**src/rtl/edge_pulse_gen_if.sv**
```systemverilog
// Bundle of level inputs, controls and pulse/status outputs for edge_pulse_gen.
// master drives the inputs and observes the outputs; slave is the generator itself.
interface edge_pulse_gen_if #(
  parameter int unsigned CH    = 4,
  parameter int unsigned CNT_W = 16
);

  logic [CH-1:0]    in;
  logic [1:0]       mode;
  logic             retrig;
  logic             clr;
  logic [CH-1:0]    pulse;
  logic [CH-1:0]    missed;
  logic [CNT_W-1:0] evt_cnt;

  modport master (
    output in,
    output mode,
    output retrig,
    output clr,
    input  pulse,
    input  missed,
    input  evt_cnt
  );

  modport slave (
    input  in,
    input  mode,
    input  retrig,
    input  clr,
    output pulse,
    output missed,
    output evt_cnt
  );

endinterface

```
**src/rtl/edge_pulse_gen.sv**
```systemverilog
// Multi-channel level-to-pulse generator with optional input synchroniser and Moore/Mealy timing.
// Define EPG_EVT_CNT_EN to build the saturating detected-edge counter; otherwise evt_cnt is 0.
module edge_pulse_gen #(
  parameter int unsigned CH          = 4,
  parameter int unsigned SYNC_STAGES = 2,
  parameter int unsigned PULSE_LEN   = 1,
  parameter int unsigned MEALY       = 0,
  parameter int unsigned CNT_W       = 16
) (
  input logic             clk,
  input logic             reset,
  edge_pulse_gen_if.slave bus
);

  localparam int unsigned RemW = $clog2(PULSE_LEN + 1);
  localparam logic [RemW-1:0] LoadVal = (MEALY != 0) ? RemW'(PULSE_LEN - 1) : RemW'(PULSE_LEN);
  // A one-cycle Mealy pulse is fully covered by the detection cycle, so ACTIVE is never entered.
  localparam bit SkipActive = (MEALY != 0) && (PULSE_LEN == 1);

  typedef enum logic {
    StIdle,
    StActive
  } state_e;

  logic [CH-1:0]   s;
  logic [CH-1:0]   prev_q;
  logic [CH-1:0]   edge_det;
  logic [CH-1:0]   miss_set;
  logic [CH-1:0]   pulse;
  logic [CH-1:0]   missed_q;
  state_e          state_q [CH];
  state_e          state_d [CH];
  logic [RemW-1:0] rem_q   [CH];
  logic [RemW-1:0] rem_d   [CH];

  generate
    if (SYNC_STAGES == 0) begin : g_nosync
      assign s = bus.in;
    end else begin : g_sync
      logic [CH-1:0] sync_q [SYNC_STAGES];

      always_ff @(posedge clk) begin
        if (reset) begin
          for (int unsigned k = 0; k < SYNC_STAGES; k++) sync_q[k] <= '0;
        end else begin
          sync_q[0] <= bus.in;
          for (int unsigned k = 1; k < SYNC_STAGES; k++) sync_q[k] <= sync_q[k-1];
        end
      end

      assign s = sync_q[SYNC_STAGES-1];
    end
  endgenerate

  always_ff @(posedge clk) begin
    if (reset) prev_q <= '0;
    else       prev_q <= s;
  end

  // Edges are masked during reset so a Mealy pulse cannot escape while reset is held.
  always_comb begin
    edge_det = '0;
    case (bus.mode)
      2'b00:   edge_det = s & ~prev_q;
      2'b01:   edge_det = ~s & prev_q;
      2'b10:   edge_det = s ^ prev_q;
      default: edge_det = '0;
    endcase
    if (reset) edge_det = '0;
  end

  always_comb begin
    for (int unsigned i = 0; i < CH; i++) begin
      state_d[i]  = state_q[i];
      rem_d[i]    = rem_q[i];
      miss_set[i] = 1'b0;
      pulse[i]    = 1'b0;
      unique case (state_q[i])
        StIdle: begin
          pulse[i] = (MEALY != 0) && edge_det[i];
          if (edge_det[i] && !SkipActive) begin
            state_d[i] = StActive;
            rem_d[i]   = LoadVal;
          end
        end
        StActive: begin
          pulse[i] = 1'b1;
          if (edge_det[i] && bus.retrig) begin
            rem_d[i] = LoadVal;
          end else begin
            miss_set[i] = edge_det[i];
            if (rem_q[i] == RemW'(1)) begin
              state_d[i] = StIdle;
              rem_d[i]   = '0;
            end else begin
              rem_d[i] = rem_q[i] - RemW'(1);
            end
          end
        end
      endcase
    end
  end

  always_ff @(posedge clk) begin
    if (reset) begin
      for (int unsigned i = 0; i < CH; i++) begin
        state_q[i] <= StIdle;
        rem_q[i]   <= '0;
      end
    end else begin
      for (int unsigned i = 0; i < CH; i++) begin
        state_q[i] <= state_d[i];
        rem_q[i]   <= rem_d[i];
      end
    end
  end

  // A miss in the same cycle as clr survives.
  always_ff @(posedge clk) begin
    if (reset) missed_q <= '0;
    else       missed_q <= (missed_q & ~{CH{bus.clr}}) | miss_set;
  end

  assign bus.pulse  = pulse;
  assign bus.missed = missed_q;

`ifdef EPG_EVT_CNT_EN
  localparam int unsigned SumW = CNT_W + 6;

  logic [CNT_W-1:0] cnt_q;
  logic [5:0]       pop;
  logic [SumW-1:0]  sum;

  always_comb begin
    pop = '0;
    for (int unsigned i = 0; i < CH; i++) pop = pop + 6'(edge_det[i]);
    sum = (bus.clr ? '0 : SumW'(cnt_q)) + SumW'(pop);
  end

  always_ff @(posedge clk) begin
    if (reset)                                 cnt_q <= '0;
    else if (sum > SumW'({CNT_W{1'b1}}))       cnt_q <= '1;
    else                                       cnt_q <= sum[CNT_W-1:0];
  end

  assign bus.evt_cnt = cnt_q;
`else
  assign bus.evt_cnt = {CNT_W{1'b0}};
`endif

endmodule

```
**src/flat_wrapper.sv**
```systemverilog
// flat-port wrapper written by rule: the top's interface ports become plain ports
module edge_pulse_gen_flat 
#(
  parameter int unsigned CH          = 4,
  parameter int unsigned SYNC_STAGES = 2,
  parameter int unsigned PULSE_LEN   = 1,
  parameter int unsigned MEALY       = 0,
  parameter int unsigned CNT_W       = 16
)
  (clk, reset, bus_in, bus_mode, bus_retrig, bus_clr, bus_pulse, bus_missed, bus_evt_cnt);
  edge_pulse_gen_if #(.CH(CH), .CNT_W(CNT_W)) bus_i ();
  input logic clk;
  input logic reset;
  input wire logic [$bits(bus_i.in)-1:0] bus_in;
  input wire logic [$bits(bus_i.mode)-1:0] bus_mode;
  input wire logic [$bits(bus_i.retrig)-1:0] bus_retrig;
  input wire logic [$bits(bus_i.clr)-1:0] bus_clr;
  output wire logic [$bits(bus_i.pulse)-1:0] bus_pulse;
  output wire logic [$bits(bus_i.missed)-1:0] bus_missed;
  output wire logic [$bits(bus_i.evt_cnt)-1:0] bus_evt_cnt;
  assign bus_i.in = bus_in;
  assign bus_i.mode = bus_mode;
  assign bus_i.retrig = bus_retrig;
  assign bus_i.clr = bus_clr;
  assign bus_pulse = bus_i.pulse;
  assign bus_missed = bus_i.missed;
  assign bus_evt_cnt = bus_i.evt_cnt;
  edge_pulse_gen #(.CH(CH), .SYNC_STAGES(SYNC_STAGES), .PULSE_LEN(PULSE_LEN), .MEALY(MEALY), .CNT_W(CNT_W)) u_core (.clk(clk), .reset(reset), .bus(bus_i));
endmodule
```
**config.mk**
```make
export PLATFORM = asap7
export DESIGN_NAME = edge_pulse_gen_flat
export DESIGN_NICKNAME = d
export VERILOG_FILES = /design/src/rtl/edge_pulse_gen_if.sv /design/src/rtl/edge_pulse_gen.sv /design/src/flat_wrapper.sv
export SDC_FILE = /design/constraint.sdc
export NUM_CORES = 1
export LEC_CHECK = 0
export ABC_AREA = 1
export CAP_MARGIN = 20
export CORE_MARGIN = 1
export CORE_UTILIZATION = 50
export CORNER = BC
export CTS_CLUSTER_DIAMETER = 10
export CTS_CLUSTER_SIZE = 14
export DETAILED_ROUTE_END_ITERATION = 16
export DONT_BUFFER_PORTS = 1
export GPL_TIMING_DRIVEN = 1
export PLACE_DENSITY = 0.68
export RECOVER_POWER = 25
export SETUP_SLACK_MARGIN = 50.0
export SLEW_MARGIN = 20
export SYNTH_ARGS = -nofsm -noshare
export SYNTH_HDL_FRONTEND = slang
export SYNTH_SLANG_ARGS = --single-unit
```
**constraint.sdc**
```tcl
# times in ps, capacitances in fF
create_clock -name clk -period 340 [get_ports clk]
set_clock_uncertainty 10 [all_clocks]
set_input_delay 34 -clock clk [delete_from_list [all_inputs] [get_ports clk]]
set_output_delay 34 -clock clk [all_outputs]
set_load 5 [all_outputs]
```
Word-level counts from Yosys, hierarchy flattened
Memories as Yosys holds them, arrays and structs flattened.
Index checks and enable logic that the tools add are counted.
{"block": "word_totals", "mem_bits_rw": 16, "mem_count": 3, "output_inout_bits": 24, "elab_cells": 97, "reg_bits": 8}
{"block": "classes", "addsub": 4, "bitwise_logic": 22, "mux": 59, "n_eq_ne": 2, "n_reduce_logical": 5}
{"memory": "u_core.g_sync.sync_q", "words": 2, "width": 4, "read_ports": 2, "rd_ports_with_merged_regs": 0, "write_ports": 2, "line": "edge_pulse_gen.sv:40", "source": "logic [CH-1:0] sync_q [SYNC_STAGES];"}
{"memory": "u_core.rem_q", "words": 4, "width": 1, "read_ports": 4, "rd_ports_with_merged_regs": 0, "write_ports": 4, "line": "edge_pulse_gen.sv:33", "source": "logic [RemW-1:0] rem_q [CH];"}
{"memory": "u_core.state_q", "words": 4, "width": 1, "read_ports": 4, "rd_ports_with_merged_regs": 0, "write_ports": 4, "line": "edge_pulse_gen.sv:31", "source": "state_e state_q [CH];"}
{"op": "1-bit 2-to-1 mux", "n": 43}
{"op": "1-bit one-hot mux with 2 select lines", "n": 12}
{"op": "4-bit AND", "n": 3}
{"op": "4-bit 2-to-1 mux", "n": 3}
{"op": "4-bit NOT", "n": 3}
{"op": "4-bit one-hot mux with 3 select lines", "n": 1}
{"op": "1-bit OR", "n": 10}
{"op": "1-bit logical AND", "n": 4}
{"op": "1-bit NOT", "n": 4}
{"op": "4-bit OR", "n": 1}
{"op": "1-bit subtractor (second input constant)", "n": 4}
{"op": "4-bit XOR", "n": 1}
{"op": "2-bit by 1-bit == test with 1-bit output (second input constant)", "n": 1}
{"op": "2-bit == test (second input constant)", "n": 1}
{"op": "2-bit zero test", "n": 1}

Longest topological paths before layout
Gate-level depths: netlist of run 1.
An unclocked memory read counts as a cell.
{"block": "depth", "depth_word": 9, "depth_mapped": 6, "mapped_depth_nobuf": 6}

Worst setup path before layout of run 1
No wires, ideal clock.
{"block": "synth_path", "kind": "in2reg", "start": "in bus_mode[1]", "end": "mem u_core.rem_q[0][0] in the netlist's numbering", "setup_ps": 14.6, "n_path_buf": 0, "path_slack_ps": 210.3, "t_arrival_ps": 105.1, "required_ps": 315.4, "cell_stages": 4, "cell_sequence": "XNOR2x2 OAI21x1 AOI21x1 OAI21x1"}
{"item": "from (decl)", "line": "flat_wrapper.sv:15", "source": "input wire logic [$bits(bus_i.mode)-1:0] bus_mode;"}
{"item": "to (decl)", "line": "edge_pulse_gen.sv:33"}

==> results of run 1 <==
[synthesized netlist by cell type]
master,n
BUFx12f_ASAP7_75t_R,1
AND3x1_ASAP7_75t_R,1
TIELOx1_ASAP7_75t_R,1
INVx3_ASAP7_75t_R,1
XNOR2x2_ASAP7_75t_R,1
AND2x2_ASAP7_75t_R,4
NAND3x1_ASAP7_75t_R,4
NAND2x2_ASAP7_75t_R,1
AO21x1_ASAP7_75t_R,1
DFFHQNx1_ASAP7_75t_R,24
AOI21x1_ASAP7_75t_R,10
BUFx2_ASAP7_75t_R,18
NOR2x1_ASAP7_75t_R,19
INVx1_ASAP7_75t_R,21
NAND2x1_ASAP7_75t_R,11
OAI21x1_ASAP7_75t_R,7
NOR2x2_ASAP7_75t_R,1
OR2x2_ASAP7_75t_R,3
[where the power goes]
group | switching (mW) | total [mW] | internal, mW | leakage, nW
clock | 0.0338 | 0.0477 | 0.0138 | 0.179
combinational | 0.0230 | 0.0316 | 0.00864 | 5.29
sequential | 0.00340 | 0.115 | 0.112 | 3.91
[area by class of cell]
cell class | instances | area, sq um
flip-flops and latches | 24 | 6.998
inverters | 22 | 0.9914
clock inverters | 1 | 0.07290
repair buffers | 10 | 0.7290
well taps | 40 | 1.166
multi-input cells | 63 | 6.488
fillers | 167 | 12.96
tie cells | 16 | 0.6998
clock buffers | 3 | 0.2187
[how the worst min path moves through the flow]
| stage | startpoint | to | slack [ps] | cells after the start |
|---|---|---|---|---|
| final | bus_clr | u_core.bus.missed[3] | 1 | 3 |
| after global routing | bus_clr | u_core.bus.missed[2] | 2 | 3 |
| after CTS | bus_clr | u_core.bus.missed[3] | 0.3 | 3 |
| after detailed placement | reset | u_core.g_sync.sync_q[0][5] | 21 | 1 |
| after global placement | reset | u_core.rem_q[0][1] | 21 | 1 |
| after floorplan | u_core.g_sync.sync_q[0][0] | u_core.g_sync.sync_q[0][4] | 23 | 1 |
[cell families (layout without fill, tap and decap cells)]
group           count (synthesis)  in the layout
buf+inv                        41             36
compound gates                 18             18
simple gates                   44             44
xor+xnor                        1              1
other cells                     1             16
flops                          24             24
[state kept, by name, summed over array words and instances, names as in the netlist]
signal / count
u_core.prev_q: 4
u_core.bus.missed: 4
u_core.rem_q: 4
u_core.g_sync.sync_q: 8
u_core.state_q: 4
[layout by cell type, fill, tap and decap left out]
| master | netlist | final |
|---|---|---|
| AND2x2_ASAP7_75t_R | 4 | 4 |
| AND3x1_ASAP7_75t_R | 1 | 1 |
| AO21x1_ASAP7_75t_R | 1 | 1 |
| AOI21x1_ASAP7_75t_R | 10 | 10 |
| BUFx2_ASAP7_75t_R | 18 | 13 |
| DFFHQNx1_ASAP7_75t_R | 24 | 24 |
| INVx1_ASAP7_75t_R | 21 | 21 |
| INVx3_ASAP7_75t_R | 1 | 2 |
| NAND2x1_ASAP7_75t_R | 11 | 11 |
| NAND2x2_ASAP7_75t_R | 1 | 1 |
| NAND3x1_ASAP7_75t_R | 4 | 4 |
| NOR2x1_ASAP7_75t_R | 19 | 19 |
| NOR2x2_ASAP7_75t_R | 1 | 1 |
| OAI21x1_ASAP7_75t_R | 7 | 7 |
| OR2x2_ASAP7_75t_R | 3 | 3 |
| TIELOx1_ASAP7_75t_R | 1 | 16 |
| XNOR2x2_ASAP7_75t_R | 1 | 1 |
[metrics by stage]
step                      utilization [%]  setup WS [ps]  cell area [sq um]
final                               57.26          179.5              17.36
after global routing                57.26          173.9              17.36
after CTS                           57.26          178.2              17.36
after detailed placement            53.89          205.5              16.34
after global placement              53.89          207.4              16.34
after floorplan                         -          210.3              16.75
[metal layers]
layer	track usage (%)	wire length [um]	share of wire [%]
M2	8.408	69	34
M7	0	0	0
M5	2.525	11	5.5
M6	0	0	0
M3	8.789	92	46
M4	3.322	27	13
[timing repair]
action / in CTS / in global routing
endpoints found under the hold margin: 24 / 0
hold buffers: 10 / 0
setup buffers: 0 / 0
==> summary.txt, run 1 <==
Outcome
  – Result of the run: finished, final reports clean

Critical path
  – Flop2flop setup slack: about 200 ps
  – Cell breakdown of the critical path: INVx1
  – R2r worst-path depth: 5
  – R2R Path Start: u_core.g_sync.sync_q[0][5]
  – Critical Path AT: ~120 ps
  – Critical register-to-register path endpoint: u_core.rem_q[0][1]
  – Endpoint class of the critical path: output port
  – Number of buffer and inverter stages on the critical path: 1
  – Destination of the critical timing path: bus_pulse[0]
  – Category of the worst setup path launch point: flop
  – Top Family by Delay on Critical Path: flip-flops
  – Path length in cells of the critical path: 1
  – Crit path required time: a little under 300 ps
  – Peak fanout along the critical path: 3
  – Delay contributed by the slowest stage of the critical path: between 40 and 50 ps
  – Cell type of the slowest stage on the worst timing path: DFFHQNx1_ASAP7_75t_R
  – Kind of critical path: reg2out
  – Launch point of the worst path: u_core.state_q[0][0]

Finish
  – Synth-to-Final Area Change: 7.883%
  – Fin nets: 150
  – Share of post-route cells with drive strength above 1: 17.99%
  – Cell Count, Final, Fillers Out: ~180
  – Antenna cells: 0

CTS
  – Clock tree from TritonCTS: done
  – Worst-skew pair later-pin latency: 37 ps
  – Clock-pin slew of the registers on the worst-case setup and hold paths: between 30 and 40 ps
  – Level count of the clock H-tree: 1
  – Root buffer cell: BUFx2_ASAP7_75t_R
  – Resized Gates After CTS: 0
  – Clock tree buffer depth: 2
  – Number of sinks driven by the clock tree: 24
  – Inserted Clock Buffers: 3

Yosys
  – Proportion of synthesized chip area in sequential cells: 43.48%
  – Cell variety after synth: 18
  – Most area-hungry cell type in the Yosys netlist: DFFHQNx1_ASAP7_75t_R
  – Netlist Area Pre-Place: 16.10 sq um
  – Cell types with the largest area share after synthesis: DFFHQNx1_ASAP7_75t_R, NOR2x1_ASAP7_75t_R, BUFx2_ASAP7_75t_R, AOI21x1_ASAP7_75t_R, NAND2x1_ASAP7_75t_R
  – Post-synthesis sequential element count: 24
  – Combinational family with the most area after synthesis: simple AND/OR/NAND/NOR gates
  – Synthesized-area fraction occupied by xor and xnor cells: 0.9964%
  – Average cell area after synthesis: 0.1248 sq um
  – Syn Inst Count: about 130
  – Post-synth top area share: about 43%
  – Share of synthesized cell area in and, or, nand and nor gates: 26.45%
  – Area share of fa/ha/maj cells after synthesis: 0%
  – Compound-gate portion of the synthesized area: around an eighth
  – Synth Warn #: 1

STA
  – Setup violation total in the final timing report: 0
  – Max-slew violation count: 0
  – Worst Hold Margin: 1.199 ps
  – Unrepaired setup endpoints after global routing: no
  – Final worst-path cycle share: between 40% and 50%
  – Tightest Pin Transition: 88.80 ps
  – Max Freq: between 6000 and 7000 MHz
  – Setup TNS Final: 0 ps
  – Worst-case headroom to the max-slew limit: between 70% and 80%
  – Final count of hold timing violations: 0
  – Post-route minimum period: approximately 160 ps

Routing
  – Via-to-Cell Ratio: between 4 and 5
  – Number of nets still failing antenna checks after routing: 0
  – Wire length after detailed routing: ~200 um
  – Initial drt markers: 21
  – Per-cell routed wire length: about 1.1 um
  – DRC violations left: 0
  – Iteration count of the initial detailed-routing pass: 2
  – Total via count after detailed routing: around 850

Power and ir drop
  – Maximum ir drop on the vdd rail: 5303 uV
  – Leakage power summed over all cells: ~9.4 nW
  – Power density of the placed cells: around 11000 nW/um^2
  – Overall power consumption: 0.1945 mW

Floorplan
  – Number of standard-cell rows in the floorplan: 20
  – Die area: 58.87 sq um
  – Die Height: between 7 and 8 um
  – Top-level I/O count: 34
  – Area of the core: 30.33 sq um
  – Initial core utilization: between 50% and 60%
  – Die X: 7.673 um

Run
  – Number of max-cap violations: 0

Placed design
  – HPWL Detailed: 162.3 um
  – Port Buffer Count: 0
  – GPL Wtd Cong: approximately 0.48
  – Number of instances in the placed design: between 150 and 200

Min path
  – Path category of the worst min-delay check: in2reg

GRT
  – Global-route usage over all layers: ~4.6%
  – First-pass GRT wire length: about 350 um
  – Overall overflow remaining after global route: 0
  – Maximum number of pins on one net before global-route repair: 20
  – Via count of the first global-routing pass: approximately 900
Power figures use the tool's default switching activity.
==> run 2: changes to the inputs <==
--- a/config.mk
+++ b/config.mk
@@ -5,7 +5,7 @@
 export SDC_FILE = /design/constraint.sdc
 export NUM_CORES = 1
 export LEC_CHECK = 0
-export ABC_AREA = 1
+export ABC_AREA = 0
 export CAP_MARGIN = 20
 export CORE_MARGIN = 1
 export CORE_UTILIZATION = 50
@@ -15,7 +15,7 @@
 export DETAILED_ROUTE_END_ITERATION = 16
 export DONT_BUFFER_PORTS = 1
 export GPL_TIMING_DRIVEN = 1
-export PLACE_DENSITY = 0.68
+export PLACE_DENSITY = 0.7
 export RECOVER_POWER = 25
 export SETUP_SLACK_MARGIN = 50.0
 export SLEW_MARGIN = 20
==> constraint.sdc (replaced) <==
# times in ps, capacitances in fF
create_clock -name clk -period 130 [get_ports clk]
set_clock_uncertainty 10 [all_clocks]
set_input_delay 13 -clock clk [delete_from_list [all_inputs] [get_ports clk]]
set_output_delay 13 -clock clk [all_outputs]
set_load 5 [all_outputs]
==> run 2 against run 1 <==
The run now ends with hold timing unresolved. Worst hold slack got worse by 44 ps. Power increased to 2.8 times the previous value. Non-clock buffer count increased by 41. Synthesized cell count decreased by 7.0%. Largest cell class unchanged. Highest routed layer unchanged.
==> summary.txt, run 2 <==
Critical path
  – Category of the worst setup path launch point: flop
  – Cell type of the slowest stage on the worst timing path: DFFHQNx1_ASAP7_75t_R
  – Kind of critical path: reg2reg
  – Endpoint class of the critical path: flop
  – Number of buffer and inverter stages on the critical path: 0 (-1)
  – Peak fanout along the critical path: 3 (unchanged)
  – Top Family by Delay on Critical Path: flip-flops
  – Critical Path AT: 146 ps (+30 ps)
  – Delay contributed by the slowest stage of the critical path: 45 ps (-4 ps)
  – Cell breakdown of the critical path: OR3x4, AO21x1, AOI211x1
  – Crit path required time: 146 ps (-150 ps)

GRT
  – Via count of the first global-routing pass: 1132 (+30%)
  – Global-route usage over all layers: 5.911% (+1.3 points)
  – First-pass GRT wire length: 444 um (+27%)
  – Maximum number of pins on one net before global-route repair: 18 (-10%)
  – Overall overflow remaining after global route: 0 (unchanged)

Yosys
  – Cell types with the largest area share after synthesis: DFFHQNx1_ASAP7_75t_R, BUFx2_ASAP7_75t_R, NOR2x1_ASAP7_75t_R, AOI211x1_ASAP7_75t_R, INVx1_ASAP7_75t_R
  – Async set-or-reset flop fraction in the synthesized netlist: 0% (unchanged)
  – Syn Inst Count: 120 (-7.0%)
  – Post-synthesis sequential element count: 24 (unchanged)
  – Dominant cell by count in the synthesized netlist: DFFHQNx1_ASAP7_75t_R
  – Synth Warn #: 1 (unchanged)
  – Netlist Area Pre-Place: 15.40 sq um (-4.3%)
  – Most area-hungry cell type in the Yosys netlist: DFFHQNx1_ASAP7_75t_R
  – Average cell area after synthesis: 0.1283 sq um (+2.8%)
  – Proportion of synthesized chip area in sequential cells: 45.45% (+2.0 points)
  – Top cell types by occurrence after synthesis: DFFHQNx1_ASAP7_75t_R, INVx1_ASAP7_75t_R, BUFx2_ASAP7_75t_R
  – Post-synth top area share: 45.45% (+2.0 points)
  – Cell variety after synth: 19 (+1)
  – Most used flip-flop cell after synthesis: DFFHQNx1_ASAP7_75t_R

Finish
  – Largest register FFs: 8 (unchanged)
  – Register with the most flip-flops: u_core.g_sync.sync_q
  – Top library cells by usage in the layout, fill and taps aside: BUFx2_ASAP7_75t_R, DFFHQNx1_ASAP7_75t_R, BUFx3_ASAP7_75t_R, TIELOx1_ASAP7_75t_R, INVx1_ASAP7_75t_R
  – Most common cell after layout, fill and taps aside: BUFx2_ASAP7_75t_R
  – Synth-to-Final Area Change: 34.76%
  – Antenna cells: 0 (unchanged)
  – Cell Count, Final, Fillers Out: 212 (+18%)
  – Total of fill cells in the finished design: 163 (-2.4%)
  – Share of post-route cells with drive strength above 1: 46.51% (+29 points)
  – Utilization after layout: 69.75% (+12 points)
  – Fin nets: 183 (+22%)
  – Final standard cell area without fillers: 20.75 sq um (+19%)

Power and ir drop
  – Maximum ir drop on the vdd rail: 10960 uV (+110%)
  – Power density of the placed cells: 26140 nW/um^2 (+130%)
  – Overall power consumption: 0.5424 mW (+180%)
  – Leakage power summed over all cells: 13.17 nW (+40%)

Routing
  – Routed length on M2: 83 um (+20%)
  – Via-to-Cell Ratio: 5.231 (+10%)
  – Number of nets still failing antenna checks after routing: 0 (unchanged)
  – Initial drt markers: 40 (+90%)
  – DRC violations left: 0 (unchanged)
  – Wire length after detailed routing: 255 um (+27%)
  – Wire length on M3: 133 um (+45%)
  – Per-cell routed wire length: 1.203 um (+7.1%)
  – Total via count after detailed routing: 1109 (+31%)
  – Iteration count of the initial detailed-routing pass: 2 (unchanged)
  – DR WL M4: 26 um (-3.7%)

STA
  – Worst-case headroom to the max-slew limit: 86.97% (+15 points)
  – Unrepaired setup endpoints after global routing: yes
  – Tightest Pin Transition: 41.70 ps (-47.10 ps)
  – Post-route minimum period: around 130 ps
  – Setup TNS Final: 0 ps (unchanged)
  – Final count of hold timing violations: 13 (+13)
  – Final setup margin: 0.07575 ps (-179.5 ps)
  – Max-slew violation count: 0 (unchanged)
  – Setup violation total in the final timing report: 0 (unchanged)
  – Final worst-path cycle share: between 90% and 100%
  – Worst Hold Margin: -42.72 ps (-43.92 ps)
  – Max Freq: slightly below 8000 MHz

CTS
  – Clock tree buffer depth: 2 (unchanged)
  – Number of sinks driven by the clock tree: 24 (unchanged)
  – Level count of the clock H-tree: 1 (unchanged)
  – Root buffer cell: BUFx2_ASAP7_75t_R
  – Inserted Clock Buffers: 3 (unchanged)
  – Clock-pin slew of the registers on the worst-case setup and hold paths: 29 ps (-2 ps)
  – Worst-skew pair later-pin latency: 35 ps (about the same)
  – Hold buffer count at CTS: 27 (+17)
  – Clock tree from TritonCTS: done

Floorplan
  – Die area: 56.99 sq um (-3.2%)
  – Die Height: 7.549 um (-1.6%)
  – Die X: 7.549 um (-1.6%)
  – Top-level I/O count: 34 (unchanged)
  – Number of standard-cell rows in the floorplan: 20 (unchanged)
  – Area of the core: 29.74 sq um (-1.9%)
  – Initial core utilization: 51.76% (-1.3 points)

Run
  – Number of max-cap violations: 0 (unchanged)

Placed design
  – GPL Wtd Cong: 0.4579 (-4.6%)
  – Number of instances in the placed design: 168 (+1.8%)
  – Post-placement worst setup slack: -2.258 ps (-207.7 ps)
  – Area of placed instances: 16.94 sq um (+3.7%)
  – Port Buffer Count: 0 (unchanged)
  – HPWL Detailed: 167.1 um (+3.0%)

Outcome
  – Violated checks: hold timing
  – Result of the run: finished with violations

Min path
  – Path category of the worst min-delay check: in2reg
-- run 2: changes by cell type after synthesis, moves of 3 or more --
cell | previous run | this run
AOI21x1_ASAP7_75t_R | 10 | 1
NAND2x1_ASAP7_75t_R | 11 | 4
OAI21x1_ASAP7_75t_R | 7 | 0
AO32x1_ASAP7_75t_R | 0 | 6
NOR2x1_ASAP7_75t_R | 19 | 13
AOI211x1_ASAP7_75t_R | 0 | 5
NAND3x1_ASAP7_75t_R | 4 | 0
OA21x2_ASAP7_75t_R | 0 | 4
OR3x2_ASAP7_75t_R | 0 | 4
OR3x4_ASAP7_75t_R | 0 | 4
AND4x1_ASAP7_75t_R | 0 | 3
AO21x1_ASAP7_75t_R | 1 | 4
OR2x2_ASAP7_75t_R | 3 | 0
-- run 2: worst reg2reg max path: stages, from the launching register on --
cell and delay (ps):
DFFHQNx1_ASAP7_75t_R 45, OR3x4_ASAP7_75t_R 38, AO21x1_ASAP7_75t_R 18, AOI211x1_ASAP7_75t_R 10
-- run 2: area by class of cell --
cell class	count	area, sq um	area share [%]
clock buffers	4	0.3353	1.616
flip-flops and latches	24	6.998	33.73
repair buffers	51	4.301	20.73
well taps	40	1.166	5.622
inverters	19	0.9040	4.357
tie cells	16	0.6998	3.373
multi-input cells	58	6.342	30.57
-- run 2: layer usage --
metal	global-route usage, %	vias up	share of wire [%]
M4	2.732	17	10
M2	10.78	571	33
M3	12.60	56	52
M1	-	465	-
M6	0	0	0
M7	0	-	0
M5	2.717	0	4.7
-- run 2: path summary, 6_finish.rpt --
kind,cells past startpoint,end,slack [ps],start
setup reg to reg,3,u_core.rem_q[0][1],0.08,u_core.g_sync.sync_q[0][5]
hold reg to reg,1,u_core.g_sync.sync_q[0][5],22,u_core.g_sync.sync_q[0][1]
setup / recovery,3,u_core.rem_q[0][1],0.08,u_core.g_sync.sync_q[0][5]
hold / removal,1,u_core.state_q[0][0],-43,reset
-- run 2: kinds of logic after synthesis --
group | count (synthesis) | synth area share, %
other | 1 | 0.2841
flip-flops | 24 | 45.45
AND/OR/NAND/NOR | 36 | 22.44
XOR/XNOR | 1 | 1.136
AO/OA/AOI/OAI | 21 | 16.76
buffers and inverters | 37 | 13.92
-- run 2: timing repair --
item,CTS,global route
setup endpoints to repair,24,24
gates cloned,0,0
gates resized for setup,11,1
pin swaps,10,2
setup buffers,10,3
endpoints found under the hold margin,24,13
-- run 2: power breakdown --
group / leakage, nW / internal (mW) / total (mW) / switching (mW)
Sequential: 3.91 / 0.292 / 0.302 / 0.00971
Combinational: 9.04 / 0.0524 / 0.108 / 0.0556
Clock: 0.217 / 0.0500 / 0.132 / 0.0824
==> run 3: changes to the inputs <==
--- a/config.mk
+++ b/config.mk
@@ -5,7 +5,7 @@
 export SDC_FILE = /design/constraint.sdc
 export NUM_CORES = 1
 export LEC_CHECK = 0
-export ABC_AREA = 0
+export ABC_AREA = 1
 export CAP_MARGIN = 20
 export CORE_MARGIN = 1
 export CORE_UTILIZATION = 50
@@ -15,7 +15,7 @@
 export DETAILED_ROUTE_END_ITERATION = 16
 export DONT_BUFFER_PORTS = 1
 export GPL_TIMING_DRIVEN = 1
-export PLACE_DENSITY = 0.7
+export PLACE_DENSITY = 0.68
 export RECOVER_POWER = 25
 export SETUP_SLACK_MARGIN = 50.0
 export SLEW_MARGIN = 20
==> constraint.sdc (replaced) <==
# times in ps, capacitances in fF
create_clock -name clk -period 120 [get_ports clk]
set_clock_uncertainty 10 [all_clocks]
set_input_delay 12 -clock clk [delete_from_list [all_inputs] [get_ports clk]]
set_output_delay 12 -clock clk [all_outputs]
set_load 5 [all_outputs]
==> run 3 against run 2 <==
The flow finishes with violations (hold timing, setup timing). Cell area decreased by 1.1%. Sequential cell count stayed put. Sequential share of layout area up 0.36 points. Final cell count shrank 0.94%. First-iteration DRC count decreased by 98%. Sequential power up 7.3%. Non-clock buffer count decreased by 10. Via count decreased by 9.0%. Worst setup slack got worse by 8.8 ps.
==> summary.txt, run 3 (synthesis gave the netlist of run 1 again) <==
Outcome
  – Result of the run: finished with violations
  – Violated checks: hold timing, setup timing

Placed design
  – GPL Wtd Cong: 0.4715 (+3.0%)
  – HPWL Detailed: 177.7 um (+6.3%)
  – Port Buffer Count: 0 (unchanged)
  – Post-placement worst setup slack: -7.952 ps (-5.694 ps)

CTS
  – Clock tree from TritonCTS: done
  – Clock tree buffer depth: 2 (unchanged)
  – Level count of the clock H-tree: 1 (unchanged)
  – Root buffer cell: BUFx2_ASAP7_75t_R
  – Number of sinks driven by the clock tree: 24 (unchanged)
  – Hold buffer count at CTS: 21 (-22%)
  – Clock-pin slew of the registers on the worst-case setup and hold paths: 30 ps (about the same)
  – Inserted Clock Buffers: 3 (unchanged)
  – Worst-skew pair later-pin latency: 37 ps (+2 ps)

Routing
  – DRC violations left: 0 (unchanged)
  – Per-cell routed wire length: 1.138 um (-5.4%)
  – Wire length after detailed routing: 239 um (-6.3%)
  – Via-to-Cell Ratio: 4.805 (-8.2%)
  – Number of nets still failing antenna checks after routing: 0 (unchanged)
  – Initial drt markers: 1 (-98%)
  – Total via count after detailed routing: 1009 (-9.0%)
  – Iteration count of the initial detailed-routing pass: 2 (unchanged)

STA
  – Worst-case headroom to the max-slew limit: 89.82% (+2.9 points)
  – Post-route minimum period: roughly 130 ps
  – Setup TNS Final: -63.93 ps (-63.93 ps)
  – Tightest Pin Transition: 32.56 ps (-9.138 ps)
  – Final count of hold timing violations: 20 (+7)
  – Max-slew violation count: 0 (unchanged)
  – Setup violation total in the final timing report: 14 (+14)
  – Max Freq: roughly 8000 MHz
  – Unrepaired setup endpoints after global routing: yes
  – Final setup margin: -8.681 ps (-8.757 ps)
  – Final worst-path cycle share: 107.2%
  – Worst Hold Margin: -42.48 ps (+0.2345 ps)

Finish
  – Total of fill cells in the finished design: 175 (+7.4%)
  – Antenna cells: 0 (unchanged)
  – Share of post-route cells with drive strength above 1: 38.82% (-7.7 points)
  – Largest register FFs: 8 (unchanged)
  – Top library cells by usage in the layout, fill and taps aside: BUFx2_ASAP7_75t_R, DFFHQNx1_ASAP7_75t_R, NOR2x1_ASAP7_75t_R, BUFx3_ASAP7_75t_R, TIELOx1_ASAP7_75t_R
  – Fin nets: 181 (-1.1%)
  – Utilization after layout: 67.69% (-2.1 points)
  – Register with the most flip-flops: u_core.g_sync.sync_q
  – Synth-to-Final Area Change: 27.54%

Critical path
  – Kind of critical path: reg2out
  – Critical Path AT: 107 ps (-40 ps)
  – Endpoint class of the critical path: output port
  – Peak fanout along the critical path: 2 (-1)
  – Crit path required time: 98 ps (-48 ps)
  – Category of the worst setup path launch point: flop

GRT
  – Maximum number of pins on one net before global-route repair: 20 (+2)
  – First-pass GRT wire length: 414 um (-6.8%)
  – Global-route usage over all layers: 5.561% (-0.35 points)
  – Via count of the first global-routing pass: 1058 (-6.5%)
  – Overall overflow remaining after global route: 0 (unchanged)

Floorplan
  – Initial core utilization: 53.08% (+1.3 points)
  – Die Height: 7.673 um (+1.6%)
  – Top-level I/O count: 34 (unchanged)
  – Number of standard-cell rows in the floorplan: 20 (unchanged)
  – Die X: 7.673 um (+1.6%)
  – Area of the core: 30.33 sq um (+2.0%)
  – Die area: 58.87 sq um (+3.3%)

Run
  – Number of max-cap violations: 0 (unchanged)

Power and ir drop
  – Leakage power summed over all cells: 13.23 nW (+0.49%)
  – Power density of the placed cells: 28690 nW/um^2 (+9.8%)
  – Maximum ir drop on the vdd rail: 16850 uV (+54%)

Min path
  – Path category of the worst min-delay check: in2reg
[run 3: power by group]
part	switching (mW)	internal, mW	total, mW
Clock	0.0934	0.0543	0.148
Sequential	0.00744	0.317	0.324
Combinational	0.0700	0.0471	0.117
[run 3: worst paths after layout]
check                             start                          to  slack [ps]  cells past startpoint
min reg2reg  u_core.g_sync.sync_q[0][3]  u_core.g_sync.sync_q[0][7]          24                      1
min                               reset          u_core.rem_q[0][1]         -42                      1
max reg2reg  u_core.g_sync.sync_q[0][4]        u_core.state_q[0][0]          -6                      5
max                u_core.state_q[0][0]                bus_pulse[0]          -9                      2
[run 3: area by class of cell]
type | count | area, sq um | share of cell area [%]
clock buffers | 4 | 0.3353 | 1.634
well taps | 40 | 1.166 | 5.682
tie cells | 16 | 0.6998 | 3.409
flip-flops and latches | 24 | 6.998 | 34.09
repair buffers | 41 | 3.397 | 16.55
multi-input cells | 63 | 6.721 | 32.74
inverters | 22 | 1.210 | 5.895
[run 3: critical path, stage by stage, from the launching register on]
cell and delay (ps):
DFFHQNx1_ASAP7_75t_R 45, INVx2_ASAP7_75t_R 10, BUFx6f_ASAP7_75t_R 15
[run 3: through the flow]
step / power, mW / std cells / instance area [sq um]
after floorplan: 0.4361 / 144 / 17.19
after global placement: 0.4232 / 174 / 17.57
after detailed placement: 0.4243 / 174 / 17.57
after CTS: 0.5898 / 207 / 20.34
after global routing: 0.6041 / 210 / 20.53
final: 0.5890 / 210 / 20.53
[run 3: metal layers]
| layer | vias up | global-route usage (%) | wire length [um] |
|---|---|---|---|
| M7 | - | 0 | 0 |
| M6 | 0 | 0 | 0 |
| M2 | 502 | 9.622 | 80 |
| M3 | 50 | 11.52 | 112 |
| M1 | 433 | - | - |
| M4 | 24 | 2.332 | 24 |
| M5 | 0 | 3.824 | 22 |
[run 3: repair_timing]
item	4_1_cts	5_1_grt
endpoints found under the setup margin	24	26
setup buffers	8	3
hold endpoints to repair	24	20
gates resized for setup	10	2
pin swaps	10	3
